Note: the PDK is modified. The flow below ran on ASAP7 with modified .lib files, in which the cells' delays, pin capacitances and power were randomly rescaled. The results are therefore not those of the original ASAP7. The other PDK files (.lef, .gds, wire RC) are unchanged.

[src/rtl/fir_sample_source.sv]
// fir_sample_source
// Paced sample producer for the FIR filter input stream. Software-written
// signed 16-bit samples are queued in a circular FIFO. One sample is popped
// per rate tick and presented as a single-cycle valid strobe.
//
// Ports:
//   clk, rst_n      system clock, synchronous active-low reset
//   enable          pacing counter runs only while high
//   rate_div        tick period is rate_div+1 cycles (applied at reload)
//   flush           single-cycle FIFO empty request
//   wr_valid/data   sample write from the CSR side; wr_ready = not full
//   signal_valid    one-cycle strobe to the filter
//   signal          sample to the filter; holds between strobes
//   fill_level      FIFO occupancy (registered count)
//   underflow       sticky: a tick found the FIFO empty
//   underflow_clr   single-cycle clear of underflow (a set wins)
module fir_sample_source #(
    parameter int DEPTH = 64,
    parameter int DIV_W = 16
) (
    input  logic                       clk,
    input  logic                       rst_n,
    input  logic                       enable,
    input  logic [DIV_W-1:0]           rate_div,
    input  logic                       flush,
    input  logic                       wr_valid,
    input  logic [15:0]                wr_data,
    output logic                       wr_ready,
    output logic                       signal_valid,
    output logic [15:0]                signal,
    output logic [$clog2(DEPTH):0]     fill_level,
    output logic                       underflow,
    input  logic                       underflow_clr
);

    localparam int AW = $clog2(DEPTH);
    localparam int CW = AW + 1;

    logic [15:0]      mem_q [DEPTH];
    logic [AW-1:0]    wr_ptr_q, wr_ptr_d;
    logic [AW-1:0]    rd_ptr_q, rd_ptr_d;
    logic [CW-1:0]    count_q,  count_d;
    logic [DIV_W-1:0] cnt_q,    cnt_d;
    logic [15:0]      signal_q, signal_d;
    logic             signal_valid_q, signal_valid_d;
    logic             underflow_q, underflow_d;

    logic tick;
    logic fifo_empty;
    logic do_wr;
    logic do_pop;

    assign fifo_empty = (count_q == '0);
    assign wr_ready   = (count_q < CW'(DEPTH));
    assign tick       = enable && (cnt_q == '0);
    // A flush discards any write or pop issued in the same cycle.
    assign do_wr      = wr_valid && wr_ready && !flush;
    assign do_pop     = tick && !fifo_empty && !flush;

    always_comb begin
        cnt_d = cnt_q;
        if (!enable || cnt_q == '0) begin
            cnt_d = rate_div;
        end else begin
            cnt_d = cnt_q - DIV_W'(1);
        end
    end

    always_comb begin
        wr_ptr_d = wr_ptr_q;
        rd_ptr_d = rd_ptr_q;
        count_d  = count_q;
        if (flush) begin
            wr_ptr_d = '0;
            rd_ptr_d = '0;
            count_d  = '0;
        end else begin
            if (do_wr) begin
                wr_ptr_d = wr_ptr_q + AW'(1);
            end
            if (do_pop) begin
                rd_ptr_d = rd_ptr_q + AW'(1);
            end
            case ({do_wr, do_pop})
                2'b10:   count_d = count_q + CW'(1);
                2'b01:   count_d = count_q - CW'(1);
                default: count_d = count_q;
            endcase
        end
    end

    always_comb begin
        signal_d       = signal_q;
        signal_valid_d = do_pop;
        if (do_pop) begin
            signal_d = mem_q[rd_ptr_q];
        end
    end

    // Set on an empty-FIFO tick takes priority over the clear.
    always_comb begin
        underflow_d = underflow_q;
        if (tick && fifo_empty) begin
            underflow_d = 1'b1;
        end else if (underflow_clr) begin
            underflow_d = 1'b0;
        end
    end

    // Sample storage needs no reset: occupancy is governed by the pointers.
    always_ff @(posedge clk) begin
        if (do_wr) begin
            mem_q[wr_ptr_q] <= wr_data;
        end
    end

    always_ff @(posedge clk) begin
        if (!rst_n) begin
            wr_ptr_q       <= '0;
            rd_ptr_q       <= '0;
            count_q        <= '0;
            cnt_q          <= '0;
            signal_q       <= '0;
            signal_valid_q <= 1'b0;
            underflow_q    <= 1'b0;
        end else begin
            wr_ptr_q       <= wr_ptr_d;
            rd_ptr_q       <= rd_ptr_d;
            count_q        <= count_d;
            cnt_q          <= cnt_d;
            signal_q       <= signal_d;
            signal_valid_q <= signal_valid_d;
            underflow_q    <= underflow_d;
        end
    end

    assign signal       = signal_q;
    assign signal_valid = signal_valid_q;
    assign fill_level   = count_q;
    assign underflow    = underflow_q;

endmodule

[config.mk]
export PLATFORM = asap7
export DESIGN_NAME = fir_sample_source
export DESIGN_NICKNAME = d
export VERILOG_FILES = /design/src/rtl/fir_sample_source.sv
export SDC_FILE = /design/constraint.sdc
export NUM_CORES = 1
export LEC_CHECK = 0
export ABC_CLOCK_PERIOD_IN_PS = 1440
export BUFFER_PORTS_ARGS = -buffer_cell BUFx4_ASAP7_75t_R
export CORE_MARGIN = 1
export CORE_UTILIZATION = 47
export CORNER = WC
export CTS_BUF_LIST = BUFx16f_ASAP7_75t_R
export DETAILED_ROUTE_END_ITERATION = 7
export RECOVER_POWER = 25
export SYNTH_ARGS = -nofsm -noshare
export SYNTH_HDL_FRONTEND = slang
export SYNTH_SLANG_ARGS = --single-unit
export WC_NLDM_LIB_FILES = /design/modified/asap7sc7p5t_AO_RVT_SS_nldm_211120.lib /design/modified/asap7sc7p5t_INVBUF_RVT_SS_nldm_220122.lib /design/modified/asap7sc7p5t_OA_RVT_SS_nldm_211120.lib /design/modified/asap7sc7p5t_SIMPLE_RVT_SS_nldm_211120.lib /design/modified/asap7sc7p5t_SEQ_RVT_SS_nldm_220123.lib
[constraint.sdc]
# times in ps, capacitances in fF
create_clock -name clk -period 1440 [get_ports clk]
set_input_delay 72 -clock clk [delete_from_list [all_inputs] [get_ports clk]]
set_output_delay 72 -clock clk [all_outputs]
set_load 5 [all_outputs]
[asap7_excerpts/config.mk]
# Some lines of asap7/config.mk
# The design's config.mk overrides what is set with ?=.
export DONT_USE_CELLS          = *x1p*_ASAP7* *xp*_ASAP7*
export DONT_USE_CELLS          += SDF* ICG*
export IO_PLACER_H             ?= M4
export IO_PLACER_V             ?= M5
export MIN_ROUTING_LAYER       ?= M2
export MIN_CLK_ROUTING_LAYER   ?= M4
export MAX_ROUTING_LAYER       ?= M7
[asap7_excerpts/tech.lef]
# Some lines of asap7/lef/asap7_tech_1x_201209.lef
LAYER M2
  TYPE ROUTING ;
  DIRECTION HORIZONTAL ;
  WIDTH 0.018 ;
  PITCH 0.045 0.036 ;
END M2
LAYER M3
  TYPE ROUTING ;
  DIRECTION VERTICAL ;
  PITCH 0.036 ;
  WIDTH 0.018 ;
END M3
LAYER M4
  TYPE ROUTING ;
  DIRECTION HORIZONTAL ;
  PITCH 0.048 ;
  WIDTH 0.024 ;
END M4
LAYER M5
  TYPE ROUTING ;
  DIRECTION VERTICAL ;
  PITCH 0.048 ;
  WIDTH 0.024 ;
END M5
LAYER M6
  TYPE ROUTING ;
  DIRECTION HORIZONTAL ;
  PITCH 0.064 ;
  WIDTH 0.032 ;
END M6
LAYER M7
  TYPE ROUTING ;
  DIRECTION VERTICAL ;
  PITCH 0.064 ;
  WIDTH 0.032 ;
  TYPE ROUTING ;
  DIRECTION VERTICAL ;
END M7
# Some lines of asap7/lef/asap7sc7p5t_28_R_1x_220121a.lef
SITE asap7sc7p5t
  CLASS CORE ;
  SIZE 0.054 BY 0.270 ;
END asap7sc7p5t
[asap7_excerpts/setRC.tcl]
# Some lines of asap7/setRC.tcl
# kohm/um and fF/um, for estimates until the routed wires are extracted.
set_layer_rc -layer M2 -resistance 4.62311E-02 -capacitance 1.84542E-01
set_layer_rc -layer M3 -resistance 3.63251E-02 -capacitance 1.53955E-01
set_layer_rc -layer M4 -resistance 2.03083E-02 -capacitance 1.89434E-01
set_layer_rc -layer M5 -resistance 1.93005E-02 -capacitance 1.71593E-01
set_layer_rc -layer M6 -resistance 1.18619E-02 -capacitance 1.76146E-01
set_layer_rc -layer M7 -resistance 1.25311E-02 -capacitance 1.47030E-01
set_wire_rc -signal -resistance 3.23151E-02 -capacitance 1.73323E-01
set_wire_rc -clock -resistance 5.13971E-02 -capacitance 1.44549E-01
[asap7_excerpts/modified/cells.lib]
/* Modified .lib (not the original ASAP7 values) */
/* An excerpt, not the whole library; the values are the modified ones that the flow read. It holds,
   for a selection of cell families, the type with the most instances after synthesis (run 1). Some
   cells of the worst setup path after synthesis (run 1) are included. Some of that path's arcs have
   their delay table, with only the index points near the path's slews and loads. Of an arc's
   conditions, only those that set its delay on the path are kept. Further tables are examples, with
   their first few index points only. Units and nominal conditions, the same in each file, are given
   once. Other cells, attributes and tables are omitted. */
/* /design/modified/asap7sc7p5t_AO_RVT_SS_nldm_211120.lib (modified) */
library (asap7sc7p5t_AO_RVT_SS_nldm_211120) {
  delay_model : table_lookup;
  capacitive_load_unit (1,ff);
  leakage_power_unit : "1pW";
  time_unit : "1ps";
  voltage_unit : "1V";
  nom_voltage : 0.63;
  lu_table_template (delay_template_7x7_x1) {
    variable_1 : input_net_transition;
    variable_2 : total_output_net_capacitance;
  }
  power_lut_template (power_template_7x7_x1) {
    variable_1 : input_transition_time;
    variable_2 : total_output_net_capacitance;
  }
  cell (AO21x1_ASAP7_75t_R) {
    area : 0.08748;
    leakage_power () {
      value : 1499.84;
    }
    pin (Y) {
      direction : output;
      function : "(A1 * A2) + (B)";
      max_capacitance : 46.08;
      timing () {
        related_pin : "A2";
        timing_sense : positive_unate;
        timing_type : combinational;
        cell_fall (delay_template_7x7_x1) {
          index_1 ("10, 20, 40");
          index_2 ("0.72, 1.44");
          values ( \
            "18.4843, 21.3274", \
            "20.2749, 23.1113", \
            "23.8404, 26.6392" \
          );
        }
      }
      internal_power () {
        related_pin : "B";
        when : "(!A1 * !A2)";
        rise_power (power_template_7x7_x1) {
          index_1 ("5, 10");
          index_2 ("0.72, 1.44");
          values ( \
            "0.129631, 0.133883", \
            "0.125876, 0.130293" \
          );
        }
      }
    }
    pin (A1) {
      direction : input;
      capacitance : 0.627697;
    }
    pin (A2) {
      direction : input;
      capacitance : 0.644467;
    }
    pin (B) {
      direction : input;
      capacitance : 0.645552;
    }
  }
}
/* /design/modified/asap7sc7p5t_INVBUF_RVT_SS_nldm_220122.lib (modified) */
library (asap7sc7p5t_INVBUF_RVT_SS_nldm_211120) {
  lu_table_template (delay_template_7x7_x1) {
    variable_1 : input_net_transition;
    variable_2 : total_output_net_capacitance;
  }
  cell (BUFx2_ASAP7_75t_R) {
    area : 0.0729;
    leakage_power () {
      value : 1414.43;
    }
    pin (Y) {
      direction : output;
      function : "A";
      max_capacitance : 92.16;
      timing () {
        related_pin : "A";
        timing_sense : positive_unate;
        timing_type : combinational;
        cell_rise (delay_template_7x7_x1) {
          index_1 ("5, 10");
          index_2 ("1.44, 2.88, 5.76");
          values ( \
            "14.6443, 17.8229, 23.6192", \
            "15.7825, 18.9754, 24.7121" \
          );
        }
      }
    }
    pin (A) {
      direction : input;
      capacitance : 0.622995;
    }
  }
  cell (INVx1_ASAP7_75t_R) {
    area : 0.04374;
    leakage_power () {
      value : 509.154;
    }
    pin (Y) {
      direction : output;
      function : "!A";
      max_capacitance : 46.08;
      timing () {
        related_pin : "A";
        timing_sense : negative_unate;
        timing_type : combinational;
        cell_fall (delay_template_7x7_x1) {
          index_1 ("10, 20");
          index_2 ("0.72, 1.44");
          values ( \
            "10.7412, 14.4183", \
            "14.2538, 18.4716" \
          );
        }
      }
    }
    pin (A) {
      direction : input;
      capacitance : 0.671369;
    }
  }
}
/* /design/modified/asap7sc7p5t_OA_RVT_SS_nldm_211120.lib (modified) */
library (asap7sc7p5t_OA_RVT_SS_nldm_211120) {
  lu_table_template (delay_template_7x7_x1) {
    variable_1 : input_net_transition;
    variable_2 : total_output_net_capacitance;
  }
  cell (OA211x2_ASAP7_75t_R) {
    area : 0.11664;
    leakage_power () {
      value : 2042.7;
    }
    pin (Y) {
      direction : output;
      function : "(A1 * B * C) + (A2 * B * C)";
      max_capacitance : 92.16;
    }
    pin (A1) {
      direction : input;
      capacitance : 0.547547;
    }
    pin (A2) {
      direction : input;
      capacitance : 0.582498;
    }
    pin (B) {
      direction : input;
      capacitance : 0.44158;
    }
    pin (C) {
      direction : input;
      capacitance : 0.453939;
    }
  }
  cell (OA21x2_ASAP7_75t_R) {
    area : 0.10206;
    pin (Y) {
      direction : output;
      function : "(A1 * B) + (A2 * B)";
      max_capacitance : 92.16;
      timing () {
        related_pin : "A1";
        timing_sense : positive_unate;
        timing_type : combinational;
        cell_rise (delay_template_7x7_x1) {
          index_1 ("10, 20");
          index_2 ("1.44, 2.88");
          values ( \
            "26.6519, 31.5324", \
            "29.5518, 34.4091" \
          );
        }
      }
    }
    pin (A1) {
      direction : input;
      capacitance : 0.620736;
    }
    pin (A2) {
      direction : input;
      capacitance : 0.656938;
    }
    pin (B) {
      direction : input;
      capacitance : 0.643246;
    }
  }
}
/* /design/modified/asap7sc7p5t_SIMPLE_RVT_SS_nldm_211120.lib (modified) */
library (asap7sc7p5t_SIMPLE_RVT_SS_nldm_211120) {
  lu_table_template (delay_template_7x7_x1) {
    variable_1 : input_net_transition;
    variable_2 : total_output_net_capacitance;
  }
  power_lut_template (power_template_7x7_x1) {
    variable_1 : input_transition_time;
    variable_2 : total_output_net_capacitance;
  }
  cell (AND2x2_ASAP7_75t_R) {
    area : 0.08748;
    leakage_power () {
      value : 1693.85;
    }
    pin (Y) {
      direction : output;
      function : "(A * B)";
      max_capacitance : 92.16;
    }
    pin (A) {
      direction : input;
      capacitance : 0.536995;
    }
    pin (B) {
      direction : input;
      capacitance : 0.588466;
    }
  }
  cell (AND3x1_ASAP7_75t_R) {
    area : 0.08748;
    pin (Y) {
      direction : output;
      function : "(A * B * C)";
      max_capacitance : 46.08;
      timing () {
        related_pin : "C";
        timing_sense : positive_unate;
        timing_type : combinational;
        cell_rise (delay_template_7x7_x1) {
          index_1 ("20, 40, 80, 160");
          index_2 ("0.72, 1.44");
          values ( \
            "28.0938, 32.4964", \
            "30.9254, 35.345", \
            "35.5059, 40.0494", \
            "42.5018, 47.2579" \
          );
        }
      }
    }
    pin (A) {
      direction : input;
      capacitance : 0.658402;
    }
    pin (B) {
      direction : input;
      capacitance : 0.61336;
    }
    pin (C) {
      direction : input;
      capacitance : 0.612412;
    }
  }
  cell (FAx1_ASAP7_75t_R) {
    area : 0.20412;
    leakage_power () {
      value : 2816.59;
    }
    pin (CON) {
      direction : output;
      function : "(!A * !B) + (!A * !CI) + (!B * !CI)";
      max_capacitance : 46.08;
      timing () {
        related_pin : "CI";
        timing_sense : negative_unate;
        timing_type : combinational;
        when : "(!A * B)";
        cell_rise (delay_template_7x7_x1) {
          index_1 ("10, 20, 40");
          index_2 ("2.88, 5.76");
          values ( \
            "52.2246, 85.8458", \
            "54.7754, 88.3583", \
            "60.4114, 93.8701" \
          );
        }
      }
    }
    pin (SN) {
      direction : output;
      function : "(A * B * !CI) + (A * !B * CI) + (!A * B * CI) + (!A * !B * !CI)";
      max_capacitance : 46.08;
    }
    pin (A) {
      direction : input;
      capacitance : 1.61416;
    }
    pin (B) {
      direction : input;
      capacitance : 1.76618;
    }
    pin (CI) {
      direction : input;
      capacitance : 1.34026;
    }
  }
  cell (NAND2x1_ASAP7_75t_R) {
    area : 0.08748;
    leakage_power () {
      value : 540.547;
    }
    pin (Y) {
      direction : output;
      function : "(!A) + (!B)";
      max_capacitance : 46.08;
      timing () {
        related_pin : "B";
        timing_sense : negative_unate;
        timing_type : combinational;
        cell_fall (delay_template_7x7_x1) {
          index_1 ("20, 40, 80");
          index_2 ("2.88, 5.76, 11.52");
          values ( \
            "19.8851, 30.5145, 51.6823", \
            "25.6971, 36.5666, 57.5303", \
            "33.9665, 47.5905, 69.28" \
          );
        }
      }
    }
    pin (A) {
      direction : input;
      capacitance : 1.00814;
    }
    pin (B) {
      direction : input;
      capacitance : 1.00764;
    }
  }
  cell (NOR2x1_ASAP7_75t_R) {
    area : 0.08748;
    leakage_power () {
      value : 879.144;
    }
    pin (Y) {
      direction : output;
      function : "(!A * !B)";
      max_capacitance : 46.08;
      timing () {
        related_pin : "A";
        timing_sense : negative_unate;
        timing_type : combinational;
        cell_rise (delay_template_7x7_x1) {
          index_1 ("5, 10, 20");
          index_2 ("0.72, 1.44, 2.88");
          values ( \
            "10.7374, 14.318, 21.401", \
            "11.9941, 15.6013, 22.7134", \
            "14.1697, 17.8038, 24.9592" \
          );
        }
      }
      internal_power () {
        related_pin : "B";
        rise_power (power_template_7x7_x1) {
          index_1 ("5, 10");
          index_2 ("0.72, 1.44");
          values ( \
            "0.225619, 0.228903", \
            "0.21957, 0.223509" \
          );
        }
      }
    }
    pin (A) {
      direction : input;
      capacitance : 1.01542;
    }
    pin (B) {
      direction : input;
      capacitance : 1.03211;
    }
  }
  cell (OR3x1_ASAP7_75t_R) {
    area : 0.08748;
    leakage_power () {
      value : 648.94;
    }
    pin (Y) {
      direction : output;
      function : "(A) + (B) + (C)";
      max_capacitance : 46.08;
    }
    pin (A) {
      direction : input;
      capacitance : 0.576638;
    }
    pin (B) {
      direction : input;
      capacitance : 0.536448;
    }
    pin (C) {
      direction : input;
      capacitance : 0.536995;
    }
  }
  cell (OR4x1_ASAP7_75t_R) {
    area : 0.10206;
    pin (Y) {
      direction : output;
      function : "(A) + (B) + (C) + (D)";
      max_capacitance : 46.08;
      timing () {
        related_pin : "D";
        timing_sense : positive_unate;
        timing_type : combinational;
        cell_fall (delay_template_7x7_x1) {
          index_1 ("10, 20");
          index_2 ("0.72, 1.44");
          values ( \
            "43.4326, 48.1649", \
            "44.7788, 49.5172" \
          );
        }
      }
    }
    pin (A) {
      direction : input;
      capacitance : 0.581687;
    }
    pin (B) {
      direction : input;
      capacitance : 0.535374;
    }
    pin (C) {
      direction : input;
      capacitance : 0.531146;
    }
    pin (D) {
      direction : input;
      capacitance : 0.551193;
    }
  }
  cell (XNOR2x2_ASAP7_75t_R) {
    area : 0.16038;
    leakage_power () {
      value : 2755.17;
    }
    pin (Y) {
      direction : output;
      function : "(A * B) + (!A * !B)";
      max_capacitance : 92.16;
      timing () {
        related_pin : "A";
        timing_sense : positive_unate;
        timing_type : combinational;
        when : "B";
        cell_rise (delay_template_7x7_x1) {
          index_1 ("5, 10");
          index_2 ("1.44, 2.88, 5.76");
          values ( \
            "21.2691, 25.1943, 31.9764", \
            "22.1518, 26.0784, 32.8611" \
          );
        }
      }
    }
    pin (A) {
      direction : input;
      capacitance : 0.84806;
    }
    pin (B) {
      direction : input;
      capacitance : 0.807264;
    }
  }
}
/* /design/modified/asap7sc7p5t_SEQ_RVT_SS_nldm_220123.lib (modified) */
library (asap7sc7p5t_SEQ_RVT_SS_nldm_220123) {
  lu_table_template (delay_template_7x7) {
    variable_1 : input_net_transition;
    variable_2 : total_output_net_capacitance;
  }
  power_lut_template (passive_power_template_7x1) {
    variable_1 : input_transition_time;
  }
  cell (DFFHQNx1_ASAP7_75t_R) {
    area : 0.2916;
    leakage_power () {
      value : 2172.29;
    }
    pin (QN) {
      direction : output;
      function : "IQN";
      max_capacitance : 46.08;
      timing () {
        related_pin : "CLK";
        timing_sense : non_unate;
        timing_type : rising_edge;
        cell_rise (delay_template_7x7) {
          index_1 ("5, 10");
          index_2 ("2.88, 5.76, 11.52, 23.04");
          values ( \
            "84.5945, 104.65, 140.749, 210.993", \
            "86.3118, 106.364, 142.466, 212.71" \
          );
        }
      }
    }
    pin (CLK) {
      direction : input;
      capacitance : 0.384109;
      internal_power () {
        when : "(!D * !QN)";
        fall_power (passive_power_template_7x1) {
          index_1 ("5, 10");
          values ( \
            "0.482893, 0.480643" \
          );
        }
      }
    }
    pin (D) {
      direction : input;
      capacitance : 0.451264;
    }
    ff (IQN,IQNN) {
      clocked_on : "CLK";
      next_state : "!D";
    }
  }
}
The following results are with the modified .lib, not the original.
Word-level counts from Yosys, hierarchy flattened
Memory sizes are Yosys's and may differ from the RTL's. A register that Yosys moved wholly into a read port is not among the register bits.
Index checks and enable logic that the tools add are counted.
{"block": "classes", "n_bitwise": 1, "muxes": 6, "n_eq_ne": 2, "n_lt_le_gt_ge": 1, "n_reduce_logical": 16, "addsub": 5}
{"op": "zero test 16 bit", "count": 1}
{"op": "two-way mux 16 bit", "count": 1}
{"op": "subtractor 16 x 1 -> 16 bit, second input constant", "count": 1}
{"op": "one-hot mux 7 bit (2 select lines)", "count": 1}
{"op": "adder 6 x 1 -> 6 bit, second input constant", "count": 2}
{"op": "adder 7 x 1 -> 7 bit, second input constant", "count": 1}
{"op": "zero test 7 bit", "count": 1}
{"op": "less-than comparator 7 bit, second input constant", "count": 1}
{"op": "subtractor 7 x 1 -> 7 bit, second input constant", "count": 1}
{"op": "logical AND 1 bit", "count": 6}
{"op": "zero test 1 bit", "count": 4}
{"op": "two-way mux 1 bit", "count": 4}
{"op": "nonzero test 2 bit", "count": 2}
{"op": "== test 2 x 1 -> 1 bit, second input constant", "count": 1}
{"op": "== test 2 bit, second input constant", "count": 1}
{"op": "OR reduction 2 bit", "count": 1}
{"op": "logical OR 1 bit", "count": 1}
{"op": "NOT 1 bit", "count": 1}
{"block": "word_totals", "n_memories": 1, "in_bits": 38, "word_cells": 38, "register_bits": 37, "ramBits": 1024}
{"memory": "mem_q", "depth": 64, "word_bits": 16, "rd": 1, "rd_clocked_by_memory_dff": 1, "write_ports": 1, "line_no": "39", "text": "logic [15:0] mem_q [DEPTH];"}

Depth between registers and ports, before layout
Gate-level depths: netlist (run 1).
{"block": "depth", "depth_word": 6, "ltp_mapped": 12, "mapped_depth_nobuf": 11}

Least setup slack after synthesis (run 1)
No wires, ideal clock.
{"block": "synth_path", "kind": "register to register", "from": "register count_q[6], in the netlist fill_level[6]", "to": "register count_q[6], in the netlist fill_level[6]", "arrival_time_ps": 487.5, "path_stages_with_launch": 12, "period_less_slack_ps": 513.7, "setup_slack_ps": 926.3, "path_cell_list": "DFFHQNx1 AND3x1 NAND2x1 AND5x2 FAx1 AND3x1 AND3x1 INVx1 AO21x1 OR4x1 NAND2x1 OA21x2"}
{"block": "synth_between", "elab_chain_cells": 6, "elab_cells_between_ends": 13, "classes_between": "add/sub: 2; order compare: 1; eq/ne: 2; mux: 1; reduce/logical: 7"}
{"element": "start, declared", "line_no": "42", "text": "logic [CW-1:0] count_q, count_d;"}
{"element": "start signal, assigned", "line_no": "129", "text": "count_q <= count_d;"}
{"element": "parallel branches: the longest is 6 deep, another holds less-than comparator 7 bit"}
Several ways; the timed one is not identified.
A chain may end at the register's enable or synchronous reset.

Cells and area after synthesis (run 1), for the excerpt's cell types
{"cell": "AO21x1", "count": 1334, "area_um2": 116.698}
{"cell": "DFFHQNx1", "count": 1077, "area_um2": 314.053}
{"cell": "NOR2x1", "count": 1049, "area_um2": 91.767}
{"cell": "BUFx2", "count": 470, "area_um2": 34.263}
{"cell": "AND2x2", "count": 374, "area_um2": 32.718}
{"cell": "NAND2x1", "count": 236, "area_um2": 20.645}
{"cell": "OA211x2", "count": 217, "area_um2": 25.311}
{"cell": "INVx1", "count": 202, "area_um2": 8.835}
{"cell": "OA21x2", "count": 82, "area_um2": 8.369}
{"cell": "OR3x1", "count": 64, "area_um2": 5.599}
{"cell": "OR4x1", "count": 52, "area_um2": 5.307}
{"cell": "AND3x1", "count": 52, "area_um2": 4.549}
{"cell": "XNOR2x2", "count": 13, "area_um2": 2.085}
{"cell": "FAx1", "count": 1, "area_um2": 0.204}
{"cell": "other types (31)", "count": 337, "area_um2": 42.136}
{"cell": "all cells", "count": 5560, "area_um2": 712.539}

Cell delays on the worst setup path before layout (run 1)
No wires, ideal clock.
{"block": "synth_launch", "kind": "register to register", "launch_clock_arrival_ps": 0.0}
{"cell": "DFFHQNx1", "arc": "CLK to QN", "edge_in_out": "rise to rise", "input_transition_ps": 0.0, "fanout": 4, "load_cap_fF": 8.28, "arc_delay_ps": 118.7, "t_out_ps": 118.7}
{"cell": "AND3x1", "arc": "A to Y", "edge_in_out": "rise to rise", "input_transition_ps": 124.7, "fanout": 2, "load_cap_fF": 2.02, "arc_delay_ps": 51.7, "t_out_ps": 170.4}
{"cell": "NAND2x1", "arc": "B to Y", "edge_in_out": "rise to fall", "input_transition_ps": 30.2, "fanout": 4, "load_cap_fF": 3.56, "arc_delay_ps": 25.4, "t_out_ps": 195.8}
{"cell": "AND5x2", "arc": "C to Y", "edge_in_out": "fall to fall", "input_transition_ps": 33.7, "fanout": 5, "load_cap_fF": 4.64, "arc_delay_ps": 42.6, "t_out_ps": 238.4}
{"cell": "FAx1", "arc": "CI to CON", "edge_in_out": "fall to rise", "input_transition_ps": 24.3, "fanout": 5, "load_cap_fF": 3.27, "arc_delay_ps": 60.5, "t_out_ps": 298.9}
{"cell": "AND3x1", "arc": "C to Y", "edge_in_out": "rise to rise", "input_transition_ps": 118.4, "fanout": 2, "load_cap_fF": 1.22, "arc_delay_ps": 42.1, "t_out_ps": 341.0}
{"cell": "AND3x1", "arc": "C to Y", "edge_in_out": "rise to rise", "input_transition_ps": 21.8, "fanout": 1, "load_cap_fF": 0.67, "arc_delay_ps": 28.1, "t_out_ps": 369.1}
{"cell": "INVx1", "arc": "A to Y", "edge_in_out": "rise to fall", "input_transition_ps": 16.0, "fanout": 1, "load_cap_fF": 0.64, "arc_delay_ps": 12.4, "t_out_ps": 381.5}
{"cell": "AO21x1", "arc": "A2 to Y", "edge_in_out": "fall to fall", "input_transition_ps": 12.0, "fanout": 2, "load_cap_fF": 1.21, "arc_delay_ps": 20.8, "t_out_ps": 402.3}
{"cell": "OR4x1", "arc": "D to Y", "edge_in_out": "fall to fall", "input_transition_ps": 12.4, "fanout": 1, "load_cap_fF": 1.01, "arc_delay_ps": 45.6, "t_out_ps": 447.9}
{"cell": "NAND2x1", "arc": "B to Y", "edge_in_out": "fall to rise", "input_transition_ps": 20.3, "fanout": 1, "load_cap_fF": 0.62, "arc_delay_ps": 14.2, "t_out_ps": 462.1}
{"cell": "OA21x2", "arc": "A1 to Y", "edge_in_out": "rise to rise", "input_transition_ps": 17.0, "fanout": 1, "load_cap_fF": 0.45, "arc_delay_ps": 25.3, "t_out_ps": 487.5}
{"block": "synth_capture", "arrival_time_ps": 487.5, "required_time_ps": 1413.8, "setup_slack_ps": 926.3}

The following results are with the modified .lib, not the original.
==> reports/metrics.csv, run 1 <==
stage;metric;value;unit
timing;tightest_slew;295.3;ps
drt;m2Wirelength;7683;um
outcome;status;complete, no violations;
synth;synth.most_common_cell;AO21x1;
floorplanning;ios;64;
synth;synthXorXnorAreaFrac;0.003867;
synth;ys_warn_count;1;
floorplanning;core;0.001501;mm^2
global_route;grt_max_degree;106;
worst_setup_path;max_stage_delay;147;ps
clock_tree;cts_buffers;51;
flow_run;drv_cap;0;
timing;setup_viol;0;
synth;ys_async_sr_fraction;0;
synth;ys_ff_latch;1077;
power;p_leak;7.334;uW
timing;grt_setup_unrepaired;no;
drt;wl;18220;um
drt;wl_m4;1755;um
worst_setup_path;worstPathCellList;BUFx2 -> AND2x2 -> BUFx2 -> AO22x1 -> NOR2x1 -> AO32x1 -> OR5x1 -> OA211x2;
power;ir_worst_vdd;1.292;mV
synth;synth_cell_types;45;
synth;synthAdderAreaFrac;0.0002865;
floorplanning;die-area;0.001676;mm^2
timing;clock_skew;10.71;ps
worst_setup_path;start_kind;register;
drt;drc;0;
global_route;grt-ovfl-total;0;
clock_tree;post_cts_resized;0;
synth;yosysTopAreaCell;DFFHQNx1;
cells_and_area;nets;5260;
clock_tree;holdBufCountCts;0;
cells_and_area;syn2layout_area_growth;0.3090;%
clock_tree;cts-root-buf;BUFx16f;
power;power;1416;uW
cells_and_area;drive_gt1_frac;0.1882;
clock_tree;numClockSinks;1077;
placed_design;io_buffers;63;
synth;synth_area_leaders;DFFHQNx1, AO21x1, NOR2x1;
clock_tree;path_clk_slew;14;ps
worst_setup_path;critical_path_class;register to register;
cells_and_area;instances_no_fill;5618;
synth;synth_top_area_share;0.4408;
synth;seq_area_frac_synth;0.4408;
placed_design;place_inst;5526;
synth;synthCells;5560;
worst_setup_path;slowest_stage;AND2x2;
placed_design;hpwl;10500;um
global_route;grtUsageTotal;0.1264;
drt;routedWlPerCell;3.244;um
synth;yosys.area_share.simple;0.2396;
worst_setup_path;worst_setup_path_end_kind;register;
synth;synth_comb_area_leader;compound AO/OA/AOI/OAI gates;
cells_and_area;n_antenna_cell;0;
timing;fmax;1.379;GHz
clock_tree;cts_max_path_buffers;3;
worst_setup_path;cp_common_cell;BUFx2;
timing;period_minus_slack;725.3;ps
clock_tree;cts.htree.levels;2;
placed_design;place.gp.congestion;0.5703;
synth;yosys-top-cells-count;AO21x1, DFFHQNx1, NOR2x1;
clock_tree;insertion_delay;78;ps
drt;drtIter0Drc;1141;
power;p_per_area;1982;mW/mm^2
synth;synth_compound_area_frac;0.2497;
cells_and_area;finish.utilization;0.4761;
synth;syn_area_per_cell;0.1282;um^2
synth;syn-num-nets;5599;
worst_setup_path;worst_ep_required_time;1502;ps
clock_tree;cts_tree;built;
global_route;grt_pass1_wl;25810;um
worst_setup_path;cp_max_fo;46;
timing;setup_tns;0;ps
drt;vias;47821;
drt;drt-vias-per-instance;8.512;
floorplanning;fp-row-count;143;
drt;antenna_left;0;
synth;syn_area;712.5;um^2
floorplanning;die_y;40.94;um
worst_setup_path;critPathArrivalTime;788;ps
clock_tree;cts_setup_buffers;0;
timing;slew_headroom;0.07704;
global_route;grt_pass1_vias;40234;
timing;finalCritPeriodShare;0.5037;
synth;synthFlopType;DFFHQNx1;
floorplanning;fp.dieW;40.94;um
drt;first_pass_iters;6;
timing;hold_viol;0;
drt;wl_m3;8470;um
worst_hold_path;worstHoldPathType;input pin to register;
timing;slew_viol_final;0;
floorplanning;start_util;0.4747;
[power breakdown]
group	total (uW)	switching, uW	internal (uW)	leakage, uW
Sequential	777	7.30	767	2.45
Clock	566	229	337	0.305
Combinational	73.6	32.3	36.8	4.57
Total	1420	268	1140	7.33
[metrics by stage]
step	hold slack, ps	instance area (um^2)	setup WS (ps)
after floorplan	71.10	712.5	926.3
after global placement	85.60	695.8	736.1
after detailed placement	85.14	695.8	731.4
after CTS	17.52	715.3	730.4
after global routing	23.16	714.7	707.1
final	31.92	714.7	714.7
[cells by family (layout without fill, tap and decap cells)]
family	count (synthesis)	in the layout
simple gates	1927	1927
fa+ha+maj	1	1
flops	1077	1077
buf+inv	710	410
xor+xnor	17	17
compound gates	1828	1828
[final timing paths]
path                       end  depth (start not counted)    startpoint  slack (ps)
hold / removal        cnt_q[7]                          2   rate_div[7]          32
setup reg to reg     signal[4]                          8   rd_ptr_q[2]         715
setup / recovery     signal[4]                          8   rd_ptr_q[2]         715
hold reg to reg   mem_q[33][6]                          2  mem_q[33][6]          86
[metal layers]
metal,global-route usage,share of wire,vias to the layer above
M7,0,0,-
M6,0,0.00038,0
M5,0.01579,0.017,2
M4,0.03153,0.096,209
M3,0.2507,0.46,2571
M2,0.3187,0.42,27109
M1,-,-,17930
[critical path, delay by kind of cell (launching register included)]
family | cells | cell delay, ps
AOI/OAI and AO/OA | 3 | 119
buffers and inverters | 2 | 226
DFF | 1 | 116
and+or+nand+nor | 3 | 213
[cell usage in the layout, fill, tap and decap left out, types with 52 or more instances in the layout]
cell type	count
OR4x1	52
BUFx16f	54
NAND2x1	237
INVx1	217
BUFx4	63
OR3x1	64
NOR2x1	1049
AND3x1	53
DFFHQNx1	1072
AO22x1	69
OA211x2	217
AO21x1	1334
OR2x2	61
OA21x2	82
AND2x2	374
[state kept, by name, summed over array words and instances (netlist names)]
name,flops
underflow,1
rd_ptr_q,6
signal_valid,1
signal,16
mem_q,1024
fill_level,7
wr_ptr_q,6
cnt_q,16
[layout make-up]
class | count | area (um^2)
clock buffer | 54 | 17.32
clock inverter | 38 | 2.187
fill | 7458 | 786.4
inverter | 205 | 9.127
multi-input combinational | 3773 | 351.1
sequential | 1077 | 314.2
tap | 358 | 10.44
timing repair buffer | 113 | 10.42
Power figures use the tool's default switching activity.
==> run 2, diff against run 1 <==
--- a/config.mk
+++ b/config.mk
@@ -5,7 +5,7 @@
 export SDC_FILE = /design/constraint.sdc
 export NUM_CORES = 1
 export LEC_CHECK = 0
-export ABC_CLOCK_PERIOD_IN_PS = 1440
+export ABC_CLOCK_PERIOD_IN_PS = 735
 export BUFFER_PORTS_ARGS = -buffer_cell BUFx4_ASAP7_75t_R
 export CORE_MARGIN = 1
 export CORE_UTILIZATION = 47
==> constraint.sdc (replaced) <==
# times in ps, capacitances in fF
create_clock -name clk -period 735 [get_ports clk]
set_input_delay 36.75 -clock clk [delete_from_list [all_inputs] [get_ports clk]]
set_output_delay 36.75 -clock clk [all_outputs]
set_load 5 [all_outputs]
The following results are with the modified .lib, not the original.
==> run 2 against run 1 <==
Sequential power increased by 96%; global-route usage decreased by 0.24 points; first-iteration DRC count decreased by 9.5%; worst hold slack got worse by 26 ps; via count increased by 0.14%; total power increased by 95%; clock power increased by 94%; routed wire length decreased by 2.1%; sequential share of layout area decreased by 0.29 points; combinational power increased by 94%; critical path depth increased by 1; worst setup slack got worse by 560 ps; highest routed layer is now M7.
==> reports/metrics.csv, run 2 (synthesis gave the netlist of run 1 again) <==
stage;metric;value;unit
power;p_leak;7.445;uW
placed_design;place.gp.congestion;0.5811;
timing;clock_skew;11.56;ps
cells_and_area;final_common_cell;AO21x1;
cells_and_area;regMostFlops;mem_q;
timing;grt_setup_unrepaired;no;
power;p_int;2235;uW
floorplanning;die_y;40.94;um
drt;topRoutingLayerUsed;M7;
drt;wl_m4;1668;um
clock_tree;cts_setup_buffers;0;
power;clkPwrFrac;0.399;
drt;antenna_left;0;
clock_tree;cts.htree.levels;2;
cells_and_area;finish.utilization;0.4793;
timing;setup_viol;0;
cells_and_area;nets;5303;
timing;slew_headroom;0.1679;
placed_design;hpwl;10590;um
floorplanning;die-area;0.001676;mm^2
clock_tree;holdBufCountCts;18;
power;p_sw;523.2;uW
placed_design;placed_cell_area;698.9;um^2
cells_and_area;fillers;7588;
floorplanning;core;0.001501;mm^2
drt;routedWlPerCell;3.149;um
clock_tree;post_cts_resized;0;
drt;wl_m3;8332;um
floorplanning;start_util;0.4747;
power;power;2766;uW
worst_hold_path;worstHoldPathType;input pin to register;
worst_setup_path;critPathArrivalTime;637;ps
floorplanning;fp-row-count;143;
cells_and_area;instances_no_fill;5663;
drt;drtIter0Drc;1033;
drt;m2Wirelength;7506;um
drt;drt-vias-per-instance;8.456;
flow_run;drv_cap;0;
drt;drc;0;
worst_setup_path;ff2ff_setup_slack;153;ps
clock_tree;cts_max_path_buffers;3;
power;power_frac_seq;0.549;
worst_setup_path;r2r-start;cnt_q[0];
cells_and_area;syn2layout_area_growth;0.9802;%
worst_hold_path;min_path_cells;2;
worst_setup_path;worst_ep_required_time;790;ps
clock_tree;path_clk_slew;20;ps
floorplanning;fp.dieW;40.94;um
cells_and_area;design_area;719.5;um^2
drt;wl;17830;um
clock_tree;numClockSinks;1077;
global_route;grtUsageTotal;0.1240;
cells_and_area;n_antenna_cell;0;
worst_setup_path;timing.rr.end;fill_level[6];
cells_and_area;largest_reg_flops;1024;
worst_setup_path;critical_path_class;register to register;
clock_tree;cts_tree;built;
global_route;grt_pass1_vias;40594;
timing;hold_viol;0;
timing;setup_tns;0;ps
cells_and_area;layout_common_cells;AO21x1, DFFHQNx1, NOR2x1;
timing;period_minus_slack;582.5;ps
timing;fmax;1.717;GHz
floorplanning;ios;64;
worst_hold_path;min-delay-start;wr_data[0];
cells_and_area;drive_gt1_frac;0.1951;
power;p_comb_frac;0.052;
worst_setup_path;critPathLaunch;cnt_q[0];
worst_setup_path;start_kind;register;
worst_setup_path;rr_worst_depth;9;
clock_tree;insertion_delay;79;ps
placed_design;io_buffers;63;
worst_setup_path;cp_max_fo;12;
placed_design;place_inst;5551;
drt;first_pass_iters;4;
clock_tree;cts-root-buf;BUFx16f;
power;swShare;0.1892;
clock_tree;cts_buffers;50;
timing;finalCritPeriodShare;0.7925;
drt;vias;47889;
outcome;status;complete, no violations;
timing;slew_viol_final;0;
global_route;grt_max_degree;152;
power;p_per_area;3844;mW/mm^2
worst_hold_path;holdPathEnd;mem_q[48][0];
global_route;grt_pass1_wl;25490;um
timing;tightest_slew;266.3;ps
power;ir_worst_vdd;3.062;mV
global_route;grt-ovfl-total;0;
worst_setup_path;worst_setup_path_end_kind;register;
## run 2: cell count changes in the layout (fill, tap and decap cells not counted), moves of 2 or more
cell,change
BUFx2,+23
INVx2,+2
BUFx10,+5
BUFx6f,+3
BUFx5,+5
BUFx3,+7
## run 2: per-stage QoR
step                hold WS (ps)  setup WS [ps]
global route               4.372          135.5
global placement           72.68          185.5
CTS                       0.4016          181.3
finish                     6.353          152.5
detailed placement         71.97          183.2
floorplan                  49.07          221.3
## run 2: power by group through the flow
stage               clock network (uW)  registers [uW]  logic, uW
global placement                     0            1550        141
global route                      1150            1520        148
finish                            1100            1520        143
detailed placement                   0            1550        141
floorplan                            0            1550        128
CTS                               1110            1520        144
## run 2: critical path, stage by stage (launching register included)
cell and delay, ps:
DFFHQNx1 97, AND4x1 71, AND3x1 86, AND5x1 83, FAx1 64, OR5x1 69
INVx1 19, AO21x1 18, OA21x2 26, OA21x2 25
## run 2: worst max-delay path by stage
stage	depth (start not counted)	end	slack, ps
detailed placement	9	signal[14]	183
finish	9	fill_level[6]	153
global route	9	fill_level[6]	136
CTS	7	signal[8]	181
floorplan	11	fill_level[6]	221
global placement	9	signal[14]	185
## run 2: final cells by class
class                      instances  area (um^2)  share of cell area
sequential                      1077        314.2              0.4366
clock inverter                    39        2.202            0.003060
tap                              358        10.44             0.01451
multi-input combinational       3773        351.1              0.4879
timing repair buffer             157        15.19             0.02111
inverter                         205        9.127             0.01268
clock buffer                      54        17.32             0.02407
## run 2: routing by layer
layer / track usage / vias up
M1: - / 18015
M2: 0.3137 / 27135
M3: 0.2454 / 2524
M4: 0.02934 / 207
M5: 0.01669 / 6
M6: 0 / 2
M7: 0 / -
